## src/rtl/multiplier_exec.sv

```systemverilog
// multiplier_exec: registered state, step counter and radix-2 Booth shift-add datapath of a signed multiplier
//   clk          : single clock, rising edge
//   reset_n      : synchronous active-low reset
//   op_start     : start / step enable (shared with the next-state logic)
//   op_clear     : abort / clear (shared with the next-state logic)
//   multiplicand : signed operand A, captured at load
//   multiplier   : signed operand B, captured at load
//   next_state   : from the next-state logic (00 IDLE, 01 EXEC, 10 DONE)
//   state        : registered current state, fed back to the next-state logic
//   data_count   : registered Booth step count, fed back to the next-state logic
//   result       : signed 2*WIDTH-bit product
//   op_done      : high while state is DONE
module multiplier_exec #(
   parameter int WIDTH = 32,
   parameter int CNT_W = 6
) (
   input  logic               clk,
   input  logic               reset_n,
   input  logic               op_start,
   input  logic               op_clear,
   input  logic [WIDTH-1:0]   multiplicand,
   input  logic [WIDTH-1:0]   multiplier,
   input  logic [1:0]         next_state,
   output logic [1:0]         state,
   output logic [CNT_W-1:0]   data_count,
   output logic [2*WIDTH-1:0] result,
   output logic               op_done
);
   localparam logic [1:0] IDLE = 2'b00;
   localparam logic [1:0] EXEC = 2'b01;
   localparam logic [1:0] DONE = 2'b10;

   logic [1:0]         r_state;
   logic [CNT_W-1:0]   r_count;
   logic [2*WIDTH-1:0] r_result;
   logic [WIDTH-1:0]   r_mcand;
   logic               r_booth;

   logic               w_clear;
   logic               w_load;
   logic               w_step;
   logic [WIDTH:0]     w_hi;
   logic [WIDTH:0]     w_mc;
   logic [WIDTH:0]     w_sum;
   logic [2*WIDTH-1:0] w_shifted;

   assign w_clear = op_clear && (next_state == IDLE);
   assign w_load  = (r_state == IDLE) && (next_state == EXEC);
   assign w_step  = (r_state == EXEC) && op_start && !op_clear && (r_count < CNT_W'(WIDTH));

   // One extra sign bit keeps the partial sum exact, e.g. 0 - (-2^31).
   assign w_hi = {r_result[2*WIDTH-1], r_result[2*WIDTH-1:WIDTH]};
   assign w_mc = {r_mcand[WIDTH-1], r_mcand};

   always_comb begin
      w_sum = ({r_result[0], r_booth} == 2'b01) ? w_hi + w_mc :
              ({r_result[0], r_booth} == 2'b10) ? w_hi - w_mc : w_hi;
   end

   // Arithmetic right shift of {sum, low half}: the extra sign bit becomes the new top bit.
   assign w_shifted = {w_sum, r_result[WIDTH-1:1]};

   always_ff @(posedge clk) begin
      if (!reset_n) begin
         r_state  <= IDLE;
         r_count  <= '0;
         r_result <= '0;
         r_mcand  <= '0;
         r_booth  <= 1'b0;
      end else begin
         r_state <= next_state;
         if (w_clear) begin
            r_count  <= '0;
            r_result <= '0;
            r_booth  <= 1'b0;
         end else if (w_load) begin
            r_mcand  <= multiplicand;
            r_result <= {{WIDTH{1'b0}}, multiplier};
            r_booth  <= 1'b0;
            r_count  <= '0;
         end else if (w_step) begin
            r_result <= w_shifted;
            r_booth  <= r_result[0];
            r_count  <= r_count + CNT_W'(1);
         end
      end
   end

   assign state      = r_state;
   assign data_count = r_count;
   assign result     = r_result;
   assign op_done    = (r_state == DONE);
endmodule
```

## config.mk

```make
export PLATFORM = ihp-sg13g2
export DESIGN_NAME = multiplier_exec
export DESIGN_NICKNAME = d
export VERILOG_FILES = /design/src/rtl/multiplier_exec.sv
export SDC_FILE = /design/constraint.sdc
export NUM_CORES = 1
export LEC_CHECK = 0
export ABC_AREA = 0
export BUFFER_PORTS_ARGS = -buffer_cell sg13g2_buf_1
export CAP_MARGIN = 15
export CORE_MARGIN = 35
export CORE_UTILIZATION = 55
export DETAILED_ROUTE_END_ITERATION = 7
export PLACE_DENSITY = 0.79
export SLEW_MARGIN = 20
export SYNTH_ARGS = -nofsm -noshare
export SYNTH_HDL_FRONTEND = slang
export SYNTH_SLANG_ARGS = --single-unit
```

## constraint.sdc

```tcl
create_clock -name clk -period 3.8 [get_ports clk]
set_clock_uncertainty 0.05 [all_clocks]
set_input_delay 0.76 -clock clk [delete_from_list [all_inputs] [get_ports clk]]
set_output_delay 0.76 -clock clk [all_outputs]
set_load 0.005 [all_outputs]
```

==> results of run 1 <==
synthesized netlist by cell type, drive strengths merged, types with 22 or more instances:
master	instances	area share
nand2	152	0.068
nand2b	36	0.021
xnor2	55	0.049
nand3	58	0.033
o21ai	92	0.052
a21oi	109	0.062
dfrbpq	105	0.32
inv	45	0.016
and2	48	0.027
nor2b	38	0.022
a221oi	31	0.028
a22oi	64	0.043
nor2	105	0.047
nor3	36	0.021
a21o	22	0.017
buf	119	0.081
state kept, by name, indices dropped and copies added (netlist names):
| name | cells |
|---|---|
| data_count | 6 |
| r_booth | 1 |
| state | 2 |
| r_mcand | 32 |
| result | 64 |
tightest hold or removal path: cells and delay by family (launching register included):
kind	cells	cell delay, ns
flops	1	0.18
simple gates	2	0.09
power by group:
part	switching [mW]	total, mW	internal [mW]
sequential	0.0190	1.55	1.53
clock	0.342	0.978	0.636
combinational	0.200	0.327	0.127
metal layers:
| metal | GRT usage | wire, um | vias up |
|---|---|---|---|
| Metal1 | - | - | 4713 |
| Metal3 | 0.148 | 18500 | 223 |
| Metal4 | 0.000589 | 1310 | 4 |
| Metal5 | 0 | 24 | - |
| Metal2 | 0.189 | 17500 | 4013 |
logic make-up after synthesis:
family / synth area share
AOI/OAI and AO/OA: 0.202
xor gates and xnor gates: 0.0665
buffers and inverters: 0.0969
DFF: 0.319
muxes: 0.0214
other: 0.000450
and+or+nand+nor: 0.294
worst paths after layout:
kind	slack [ns]	to	from
worst max-delay path	1.20	result[57]	r_mcand[2]
worst max register to register	1.20	result[57]	r_mcand[2]
worst min-delay path	0.25	result[46]	result[46]
worst min register to register	0.25	result[46]	result[46]
per-stage QoR:
step | setup WS, ns | instance area [sq um] | utilization
finish | 1.20 | 18200 | 0.640
global route | 0.993 | 18200 | 0.640
CTS | 1.21 | 18200 | 0.640
detailed placement | 1.23 | 17400 | 0.612
global placement | 1.26 | 17400 | 0.612
floorplan | 1.75 | 16900 | -
final cells by class:
class / instances / area (sq um)
Fill cell: 1550 / 10200
Multi-Input combinational cell: 957 / 9430
Sequential cell: 105 / 5140
Timing Repair Buffer: 249 / 1810
Tie cell: 105 / 762
Clock buffer: 17 / 749
Inverter: 45 / 252
Clock inverter: 7 / 38.1
==> parameters.txt, run 1 <==
Parameter                              Value

Yosys
  Flip-flop cell with the highest count after synthesis ... sg13g2_dfrbpq_1
  Post-synthesis instance area ... 0.0161 sq mm
  Count of unique library cells instantiated by Yosys ... 38
  Yosys warning total ... 1
  Synthesized flop and latch total ... approximately 110
  Cells after Synth ... 1227
  Fraction of the yosys area taken by sequential cells ... 0.319
  Average size of a mapped cell ... roughly 13 sq um

STA
  Number of max-fanout violations in the final report ... 1
  Number of slew-limit violations in the final report ... 0
  Share of the clock period used by the worst path after layout ... 0.685
  Headroom to the max-slew limit ... 0.854
  Setup_tns ... 0 ns
  Worst Tran Pin Value ... 0.365 ns
  Setup repair after global routing missed its margin ... false
  Fin crit period ... between 2 and 3 ns
  Final hold violation count ... 0
  Worst hold slack after final layout ... ~0.25 ns
  Fmax ... approximately 380 MHz
  Total of endpoints with negative setup slack in the final report ... 0

Die
  Core Area ... around 0.028 sq mm
  Floorplan die area ... 0.0582 sq mm
  Well-Tap Cells ... 0
  Standard-cell rows ... 44
  Height of the chip ... approximately 240 um
  Number of ports placed on the die boundary ... roughly 140
  Die width ... between 200 and 250 um
  Starting utilization of the core area ... 0.568

Global route
  Largest net degree at the start of global routing ... 17
  GRT Residual Overflow ... 0
  Initial antenna violation count ... 0
  Global-route wire length before repair ... ~58000 um
  Overall Global Routing Usage ... 0.0836
  Number of global-route vias before repair ... roughly 8900

Clocking
  Clock-pin slew on the worst setup and hold paths ... about 0.03 ns
  Total of hold buffers inserted after clock tree synthesis ... 0
  # H-tree levels ... 4
  Clock tree from TritonCTS ... built
  Total clock buffers created by CTS ... 17
  Post-CTS setup buffer count ... 0
  Cell at the root of the clock tree ... sg13g2_buf_8
  Post-CTS resize count ... 0
  Source-to-sink clock delay at the later pin of the worst-skew pair ... roughly 0.3 ns
  Maximum number of buffers from clock root to sink ... 2
  Clock Sink Count ... 105

Run
  MaxCap Viol Count ... 0

Hold path
  Number of cells on the worst hold path ... 2
  Worst Hold Class ... reg -> reg

Layout
  Area delta synth->final ... 12.6%
  Number of non-filler instances in the completed layout ... around 1500
  Leading cell types in the layout, fill and taps excluded ... 249 x sg13g2_buf_1, 152 x sg13g2_nand2_1, 107 x sg13g2_a21oi_1, 105 x sg13g2_dfrbpq_1, 105 x sg13g2_tiehi
  NumNets Final ... 1550
  Share of post-route cells with drive strength above 1 ... 0.0209
  Most common library cell in the layout ignoring fill and taps ... sg13g2_buf_1
  Number of antenna cells inserted ... 0

Route
  Detailed-route vias per instance ... approximately 6.0
  Vias ... between 8000 and 9000
  Average detailed-routed wire length per instance ... 25.1 um
  Iteration-0 DRC count of the detailed router ... slightly below 500
  Total DRC errors in the routed layout ... 0
  Number of nets still failing antenna checks after routing ... 0
  Number of iterations in the first detailed-routing pass ... 5
  Total Wirelength ... around 37000 um

Power
  Total power draw ... 2.85 mW
  Worst VDD drop ... ~3.5 mV
  Power Dens Cells ... roughly 160 mW/mm^2
  Leakage ... between 700 and 800 nW

Setup path
  Max Fanout on Critical Path ... 6
  Crit Path Category ... reg -> reg
  Logic depth of the worst register-to-register path ... 14
  Cell chain of the critical path ... buf_1 -> nor2_1 -> or3_1 -> nand3_1 -> a221oi_1 -> o21ai_1 -> o21ai_1 -> buf_1 -> o21ai_1 -> nand3_1 -> o21ai_1 -> and4_1 -> or4_1 -> nand3_1
  Arrival time of the worst setup path ... between 2 and 3 ns
  Total buffers and inverters traversed by the critical path ... 2
  Most Frequent Cell on Critical Path ... sg13g2_o21ai_1
  Stage delay of the slowest cell on the critical path ... around 0.35 ns
  Nature of the critical path startpoint ... register
  Data required time of the worst path ... 3.93 ns
  Type of element capturing the critical path ... register
  Top cell family by delay on the critical path ... compound AO/OA/AOI/OAI gates
  CP max stage cell ... sg13g2_a221oi_1
  Worst path depth ... 14

Placed design
  Number of placed instances with taps included ... between 1000 and 1500
  Count of input and output buffers ... ~140
  Detailed-placement wirelength estimate ... 30600 um
  RD Place Congestion ... a little under 0.6

Outcome
  Outcome ... finished, violations left
  Violations in the final reports ... fanout limit
No activity file was read; power rests on OpenSTA's default activity.
==> run 2, diff against run 1 <==
ABC_AREA = 1   (was 0)
CORE_UTILIZATION = 52   (was 55)
PLACE_DENSITY = 0.8   (was 0.79)
clock period = 2.2 ns   (was 3.8 ns; I/O delays follow)
==> run 2 against run 1 <==
Via count fell by 2.4%. Global-route usage rose by 0.13 points. Sequential power rose by 76%. Total power rose by 85%. Count of clock-buffer cells in the layout rose by 8. Die area fell by 9.1%. Setup slack got worse by 1.6 ns. Flip-flop and latch count did not move. The run ends with fanout limit, setup timing unresolved.
==> parameters.txt, run 2 <==
Parameter                              Value

Outcome
  Outcome ... finished, violations left (unchanged)
  Violations in the final reports ... fanout limit, setup timing (was fanout limit)

Placed design
  Worst setup timing slack at the placement stage ... -0.119 ns (was 1.23 ns)
  Detailed-placement wirelength estimate ... 26900 um (was 30600 um)
  Cell Area, Placed ... 0.0155 sq mm (was 0.0174 sq mm)
  RD Place Congestion ... 0.568 (was 0.586)
  Number of placed instances with taps included ... 1370 (was 1461)
  Count of input and output buffers ... 142 (unchanged)

Route
  Number of iterations in the first detailed-routing pass ... 5 (unchanged)
  Detailed-route vias per instance ... 5.81 (was 6.03)
  Vias ... 8734 (was 8953)
  Metal3 routed wirelength ... 14800 um (was 18500 um)
  Average detailed-routed wire length per instance ... 24.3 um (was 25.1 um)
  Total DRC errors in the routed layout ... 0 (unchanged)
  Number of nets still failing antenna checks after routing ... 0 (unchanged)
  Iteration-0 DRC count of the detailed router ... 623 (was 491)
  Total Wirelength ... 36500 um (was 37300 um)
  Metal4 Wirelength ... 3670 um (was 1310 um)
  Top metal layer carrying routed signals ... Metal5 (unchanged)
  Metal2 layer wirelength in the final routing ... 17900 um (was 17500 um)

Global route
  Number of global-route vias before repair ... 8034 (was 8853)
  Global-route wire length before repair ... 52200 um (was 57600 um)
  GRT Residual Overflow ... 0 (unchanged)
  Largest net degree at the start of global routing ... 17 (unchanged)
  Initial antenna violation count ... 0 (unchanged)
  Overall Global Routing Usage ... 0.0848 (was 0.0836)

Layout
  Number of flip-flops under the largest register name ... 64 (unchanged)
  NumNets Final ... 1559 (was 1550)
  Most common library cell in the layout ignoring fill and taps ... sg13g2_buf_1 (unchanged)
  Filler cells ... 1252 (was 1550)
  Number of non-filler instances in the completed layout ... 1502 (was 1485)
  Final Instance Area ... 0.0173 sq mm (was 0.0182 sq mm)
  Leading cell types in the layout, fill and taps excluded ... 352 x sg13g2_buf_1, 144 x sg13g2_nor2_1, 141 x sg13g2_a21oi_1, 135 x sg13g2_inv_1, 105 x sg13g2_tiehi (was 249 x sg13g2_buf_1, 152 x sg13g2_nand2_1, 107 x sg13g2_a21oi_1, 105 x sg13g2_dfrbpq_1, 105 x sg13g2_tiehi)
  Area delta synth->final ... 30.1% (was 12.6%)
  Share of post-route cells with drive strength above 1 ... 0.103 (was 0.0209)
  Number of antenna cells inserted ... 0 (unchanged)

Yosys
  Count of unique library cells instantiated by Yosys ... 29 (was 38)
  Synthesized flop and latch total ... 105 (unchanged)
  Flip-flop cell with the highest count after synthesis ... sg13g2_dfrbpq_1 (unchanged)
  Average size of a mapped cell ... 12.7 sq um (was 13.2 sq um)
  Yosys warning total ... 1 (unchanged)
  Cells after Synth ... 1046 (was 1227)
  Most numerous cell types in the synthesized netlist ... 149 x sg13g2_nor2_1, 145 x sg13g2_a21oi_1, 135 x sg13g2_nand2_1 (was 152 x sg13g2_nand2_1, 107 x sg13g2_a21oi_1, 105 x sg13g2_dfrbpq_1)
  Cell taking the most area after synthesis ... sg13g2_dfrbpq_1 (unchanged)
  Fraction of the yosys area taken by sequential cells ... 0.386 (was 0.319)
  Most area-consuming cells after synthesis ... sg13g2_dfrbpq_1 39%, sg13g2_a21oi_1 9.9%, sg13g2_nor2_1 8.1%, sg13g2_nand2_1 7.4%, sg13g2_inv_1 5.3% (was sg13g2_dfrbpq_1 32%, sg13g2_nand2_1 6.8%, sg13g2_a21oi_1 6.0%, sg13g2_o21ai_1 5.2%, sg13g2_xnor2_1 4.9%)
  Synth top area share ... 0.386 (was 0.319)
  Post-synthesis instance area ... 0.0133 sq mm (was 0.0161 sq mm)
  Most frequent cell after synthesis ... sg13g2_nor2_1 (was sg13g2_nand2_1)

Power
  Switching power as a share of total power ... 0.215 (was 0.196)
  Net switching power ... 1.14 mW (was 560 uW)
  Logic gate share of total power ... 0.156 (was 0.115)
  Total power draw ... 5.28 mW (was 2.85 mW)
  Clock power frac ... 0.327 (was 0.343)
  Worst VDD drop ... 11.6 mV (was 3.50 mV)
  Internal power ... 4.15 mW (was 2.29 mW)
  Power Dens Cells ... 305 mW/mm^2 (was 157 mW/mm^2)
  Fraction of power consumed by sequential logic ... 0.518 (was 0.543)
  Leakage ... 556 nW (was 713 nW)

Clocking
  Clock tree from TritonCTS ... built (unchanged)
  Cell at the root of the clock tree ... sg13g2_buf_8 (unchanged)
  Clock-pin slew on the worst setup and hold paths ... 0.03 ns (about the same)
  Total of hold buffers inserted after clock tree synthesis ... 0 (unchanged)
  Source-to-sink clock delay at the later pin of the worst-skew pair ... 0.30 ns (about the same)
  # H-tree levels ... 4 (unchanged)
  Clock Sink Count ... 105 (unchanged)
  Total clock buffers created by CTS ... 17 (unchanged)
  Maximum number of buffers from clock root to sink ... 2 (unchanged)

Die
  Well-Tap Cells ... 0 (unchanged)
  Die width ... 230 um (was 241 um)
  Starting utilization of the core area ... 0.538 (was 0.568)
  Core Area ... 0.0248 sq mm (was 0.0284 sq mm)
  Standard-cell rows ... 41 (was 44)
  Number of ports placed on the die boundary ... 143 (unchanged)
  Floorplan die area ... 0.0529 sq mm (was 0.0582 sq mm)
  Height of the chip ... 230 um (was 241 um)

Setup path
  CP max stage cell ... sg13g2_dfrbpq_2 (was sg13g2_a221oi_1)
  Total buffers and inverters traversed by the critical path ... 21 (was 2)
  Stage delay of the slowest cell on the critical path ... 0.21 ns (was 0.35 ns)
  Top cell family by delay on the critical path ... buffers and inverters (was compound AO/OA/AOI/OAI gates)
  Max Fanout on Critical Path ... 3 (was 6)
  Worst path depth ... 26 (was 14)
  Nature of the critical path startpoint ... register (unchanged)
  Logic depth of the worst register-to-register path ... 26 (was 14)
  Crit Path Category ... reg -> reg (unchanged)
  Data required time of the worst path ... 2.32 ns (was 3.93 ns)
  Type of element capturing the critical path ... register (unchanged)
  Arrival time of the worst setup path ... 2.75 ns (was 2.73 ns)
  Most Frequent Cell on Critical Path ... sg13g2_buf_1 (was sg13g2_o21ai_1)

STA
  Setup_tns ... -2.96 ns (was 0 ns)
  Total of endpoints with negative setup slack in the final report ... 18 (was 0)
  Worst Tran Pin Value ... 0.304 ns (was 0.365 ns)
  Final worst slack ... -0.421 ns (was 1.20 ns)
  Number of slew-limit violations in the final report ... 0 (unchanged)
  Headroom to the max-slew limit ... 0.879 (was 0.854)
  Share of the clock period used by the worst path after layout ... 1.19 (was 0.685)
  Setup repair after global routing missed its margin ... true (was false)
  Fmax ... 381 MHz (was 384 MHz)
  Fin crit period ... 2.62 ns (was 2.60 ns)
  Final hold violation count ... 0 (unchanged)
  Number of max-fanout violations in the final report ... 1 (unchanged)

Hold path
  Number of cells on the worst hold path ... 3 (was 2)
  Worst Hold Class ... in -> reg (was reg -> reg)

Run
  MaxCap Viol Count ... 0 (unchanged)
-- run 2: power groups by stage --
stage	clock, mW	sequential, mW	combinational (mW)
floorplan	0	2.75	0.458
finish	1.73	2.73	0.823
global placement	0	2.76	0.668
global route	1.84	2.74	0.907
detailed placement	0	2.76	0.683
CTS	1.76	2.73	0.722
-- run 2: worst register-to-register path, delay by kind of cell (launching register included) --
kind                   cells  stage delay (ns)
XOR/XNOR                   1             0.13
flip-flops                 1             0.21
AND/OR/NAND/NOR            1             0.05
AO/OA/AOI/OAI              3             0.46
buffers and inverters     21             1.59
-- run 2: cell families after synthesis --
| kind of cell | Yosys count | synth area share |
|---|---|---|
| buffers and inverters | 188 | 0.0986 |
| and+or+nand+nor | 427 | 0.261 |
| xor gates and xnor gates | 16 | 0.0174 |
| DFF | 105 | 0.386 |
| other | 1 | 0.000545 |
| AOI/OAI and AO/OA | 309 | 0.236 |
-- run 2: area by class of cell --
| class | count | area (sq um) | area share |
|---|---|---|---|
| tie cells | 105 | 762 | 0.0439 |
| repair buffers | 368 | 2760 | 0.159 |
| clock buffers | 25 | 807 | 0.0466 |
| clock inverters | 7 | 38.1 | 0.00220 |
| flip-flops and latches | 105 | 5150 | 0.297 |
| multi-input cells | 752 | 7040 | 0.406 |
| inverters | 140 | 787 | 0.0454 |
-- run 2: metal layers --
layer   track usage  vias up
Metal1            -     4388
Metal4      0.00765        7
Metal2        0.212     3883
Metal3        0.129      456
Metal5            0        -
-- run 2: timing repair --
| action | CTS | global route |
|---|---|---|
| endpoints found under the setup margin | 9 | 21 |
| resized for setup | 8 | 61 |
| setup buffers | 55 | 63 |
| pin swaps | 11 | 24 |
-- run 2: path summary, 6_finish.rpt --
check                startpoint          to  slack, ns
setup / recovery     r_mcand[1]  result[33]      -0.42
hold / removal    next_state[0]    state[0]       0.25
setup reg to reg     r_mcand[1]  result[33]      -0.42
hold reg to reg      result[22]  result[22]       0.27
-- run 2: metrics by stage --
stage / hold WS, ns / util
5_1_grt: 0.233 / 0.700
6_report: 0.252 / 0.700
3_3_place_gp: 0.253 / 0.626
2_1_floorplan: 0.237 / -
4_1_cts: 0.226 / 0.677
3_5_place_dp: 0.259 / 0.626
==> run 3, diff against run 2 <==
CELL_PAD_IN_SITES_DETAIL_PLACEMENT = 1   (was not set)
CELL_PAD_IN_SITES_GLOBAL_PLACEMENT = 2   (was not set)
CORE_UTILIZATION = 32   (was 52)
PLACE_DENSITY = 0.81   (was 0.8)
SKIP_CTS_REPAIR_TIMING = 1   (was not set)
==> run 3 against run 2 <==
The run still ends with fanout limit, setup timing unresolved. Combinational power fell by 8.1%. Core utilization fell by 29 points. Setup slack improved by 0.034 ns. Highest routed layer is now Metal4. Cell area fell by 2.2%. Worst hold slack got worse by 0.0023 ns.
==> parameters.txt, run 3 (same netlist as run 2, synthesis figures left out) <==
Parameter                              Value

Outcome
  Outcome ... finished, violations left (unchanged)
  Violations in the final reports ... fanout limit, setup timing (unchanged)

Setup path
  Crit Path Category ... reg -> reg (unchanged)
  Worst Setup SP ... result[34] (was r_mcand[1])
  Critical R2R Capture ... result[34] (was result[33])
  Source of the worst register-to-register timing path ... result[34] (was r_mcand[1])
  Most Frequent Cell on Critical Path ... sg13g2_buf_1 (unchanged)
  Max Fanout on Critical Path ... 4 (was 3)
  CP max stage cell ... sg13g2_dfrbpq_2 (unchanged)
  Data required time of the worst path ... 2.32 ns (about the same)
  Nature of the critical path startpoint ... register (unchanged)
  Arrival time of the worst setup path ... 2.71 ns (was 2.75 ns)
  Stage delay of the slowest cell on the critical path ... 0.21 ns (about the same)
  Type of element capturing the critical path ... register (unchanged)
  Setup slack, reg-to-reg ... -0.39 ns (was -0.42 ns)
  Logic depth of the worst register-to-register path ... 30 (was 26)

Global route
  Number of global-route vias before repair ... 8576 (was 8034)
  Largest net degree at the start of global routing ... 17 (unchanged)
  Initial antenna violation count ... 0 (unchanged)
  Overall Global Routing Usage ... 0.0661 (was 0.0848)
  GRT Residual Overflow ... 0 (unchanged)
  Global-route wire length before repair ... 58500 um (was 52200 um)

Clocking
  Clock Sink Count ... 105 (unchanged)
  Clock-pin slew on the worst setup and hold paths ... 0.03 ns (about the same)
  Total clock buffers created by CTS ... 17 (unchanged)
  Clock tree from TritonCTS ... built (unchanged)
  Cell at the root of the clock tree ... sg13g2_buf_8 (unchanged)
  Maximum number of buffers from clock root to sink ... 2 (unchanged)
  # H-tree levels ... 4 (unchanged)
  Source-to-sink clock delay at the later pin of the worst-skew pair ... 0.31 ns (was 0.30 ns)

STA
  Final hold violation count ... 0 (unchanged)
  Fin crit period ... 2.59 ns (was 2.62 ns)
  Share of the clock period used by the worst path after layout ... 1.18 (was 1.19)
  Fmax ... 386 MHz (was 381 MHz)
  Final worst slack ... -0.387 ns (was -0.421 ns)
  Worst Tran Pin Value ... 0.336 ns (was 0.304 ns)
  Number of slew-limit violations in the final report ... 0 (unchanged)
  Headroom to the max-slew limit ... 0.866 (was 0.879)
  Worst hold slack after final layout ... 0.250 ns (was 0.252 ns)
  Setup repair after global routing missed its margin ... true (unchanged)
  Total of endpoints with negative setup slack in the final report ... 11 (was 18)
  Number of max-fanout violations in the final report ... 1 (unchanged)

Layout
  Most common library cell in the layout ignoring fill and taps ... sg13g2_buf_1 (unchanged)
  Register Area ... 0.00515 sq mm (about the same)
  Layout Utilization ... 0.415 (was 0.700)
  Multi-input gate area ... 0.00703 sq mm (was 0.00704 sq mm)
  Filler cells ... 3186 (was 1252)
  Number of flip-flops under the largest register name ... 64 (unchanged)
  Share of post-route cells with drive strength above 1 ... 0.0968 (was 0.103)
  Number of non-filler instances in the completed layout ... 1457 (was 1502)
  Number of antenna cells inserted ... 0 (unchanged)
  Area delta synth->final ... 27.2% (was 30.1%)
  NumNets Final ... 1514 (was 1559)
  Final Instance Area ... 0.0170 sq mm (was 0.0173 sq mm)
  Leading cell types in the layout, fill and taps excluded ... 319 x sg13g2_buf_1, 144 x sg13g2_nor2_1, 141 x sg13g2_a21oi_1, 135 x sg13g2_inv_1, 109 x sg13g2_nand2_1 (was 352 x sg13g2_buf_1, 144 x sg13g2_nor2_1, 141 x sg13g2_a21oi_1, 135 x sg13g2_inv_1, 105 x sg13g2_tiehi)

Placed design
  Count of input and output buffers ... 142 (unchanged)
  Cell Area, Placed ... 0.0157 sq mm (was 0.0155 sq mm)
  Detailed-placement wirelength estimate ... 31000 um (was 26900 um)
  Worst setup timing slack at the placement stage ... -0.154 ns (was -0.119 ns)
  RD Place Congestion ... 0.543 (was 0.568)
  Number of placed instances with taps included ... 1389 (was 1370)

Die
  Core Area ... 0.0409 sq mm (was 0.0248 sq mm)
  Standard-cell rows ... 53 (was 41)
  Die width ... 274 um (was 230 um)
  Height of the chip ... 274 um (was 230 um)
  Well-Tap Cells ... 0 (unchanged)
  Number of ports placed on the die boundary ... 143 (unchanged)
  Starting utilization of the core area ... 0.326 (was 0.538)
  Floorplan die area ... 0.0751 sq mm (was 0.0529 sq mm)

Route
  Iteration-0 DRC count of the detailed router ... 361 (was 623)
  Number of iterations in the first detailed-routing pass ... 5 (unchanged)
  Detailed-route vias per instance ... 5.60 (was 5.81)
  Average detailed-routed wire length per instance ... 26.8 um (was 24.3 um)
  Total Wirelength ... 39000 um (was 36500 um)
  Total DRC errors in the routed layout ... 0 (unchanged)
  Vias ... 8166 (was 8734)
  Number of nets still failing antenna checks after routing ... 0 (unchanged)

Hold path
  Number of cells on the worst hold path ... 3 (unchanged)
  Worst Hold Class ... in -> reg (unchanged)
  Worst hold endpoint ... state[1] (was state[0])
  Launch instance of the worst min-delay path ... next_state[1] (was next_state[0])

Power
  Leakage ... 1410 nW (was 556 nW)
  Net switching power ... 1.15 mW (was 1.14 mW)
  Switching power as a share of total power ... 0.220 (was 0.215)
  Internal power ... 4.10 mW (was 4.15 mW)
  Logic gate share of total power ... 0.144 (was 0.156)
  Clock power frac ... 0.336 (was 0.327)
  Worst VDD drop ... 7.29 mV (was 11.6 mV)
  Fraction of power consumed by sequential logic ... 0.520 (was 0.518)
  Power Dens Cells ... 310 mW/mm^2 (was 305 mW/mm^2)

Run
  MaxCap Viol Count ... 0 (unchanged)
run 3: cell count changes in the layout (fill, tap and decap cells not counted), sizes merged:
| cell | previous run | this run |
|---|---|---|
| buf | 393 | 348 |
run 3: power groups by stage:
| stage | Clock, mW | Combinational [mW] | Sequential (mW) |
|---|---|---|---|
| 3_3_place_gp | 0 | 0.702 | 2.76 |
| 6_report | 1.77 | 0.756 | 2.74 |
| 3_5_place_dp | 0 | 0.711 | 2.76 |
| 4_1_cts | 1.82 | 0.721 | 2.74 |
| 5_1_grt | 1.90 | 0.850 | 2.74 |
| 2_1_floorplan | 0 | 0.458 | 2.75 |
run 3: final cells by class:
class	count	share of cell area
Multi-Input combinational cell	752	0.415
Inverter	140	0.0462
Sequential cell	105	0.304
Tie cell	105	0.0450
Clock buffer	25	0.0476
Clock inverter	7	0.00225
Timing Repair Buffer	323	0.140
run 3: how the worst max path moves through the flow:
stage	end	slack (ns)	depth (start not counted)
after floorplan	result[62]	-0.04	31
after global placement	result[60]	-0.08	29
after detailed placement	result[63]	-0.15	32
after CTS	result[61]	-0.19	28
after global routing	result[34]	-0.56	30
final	result[34]	-0.39	30
run 3: critical path: cells and delay by family, from the launching register on:
kind	cells	cell delay [ns]
DFF	1	0.21
buffers and inverters	24	1.72
and+or+nand+nor	5	0.35
AOI/OAI and AO/OA	1	0.13
run 3: metrics by stage:
step / total power, mW / setup TNS [ns]
final: 5.26 / -1.11
after global routing: 5.49 / -4.91
after CTS: 5.28 / -1.29
after detailed placement: 3.47 / -0.721
after global placement: 3.46 / -0.293
after floorplan: 3.20 / -0.0353
run 3: routing by layer:
layer / track usage / wire (um)
Metal5: 0 / 0
Metal4: 0.000224 / 730
Metal3: 0.109 / 17400
Metal2: 0.160 / 20900
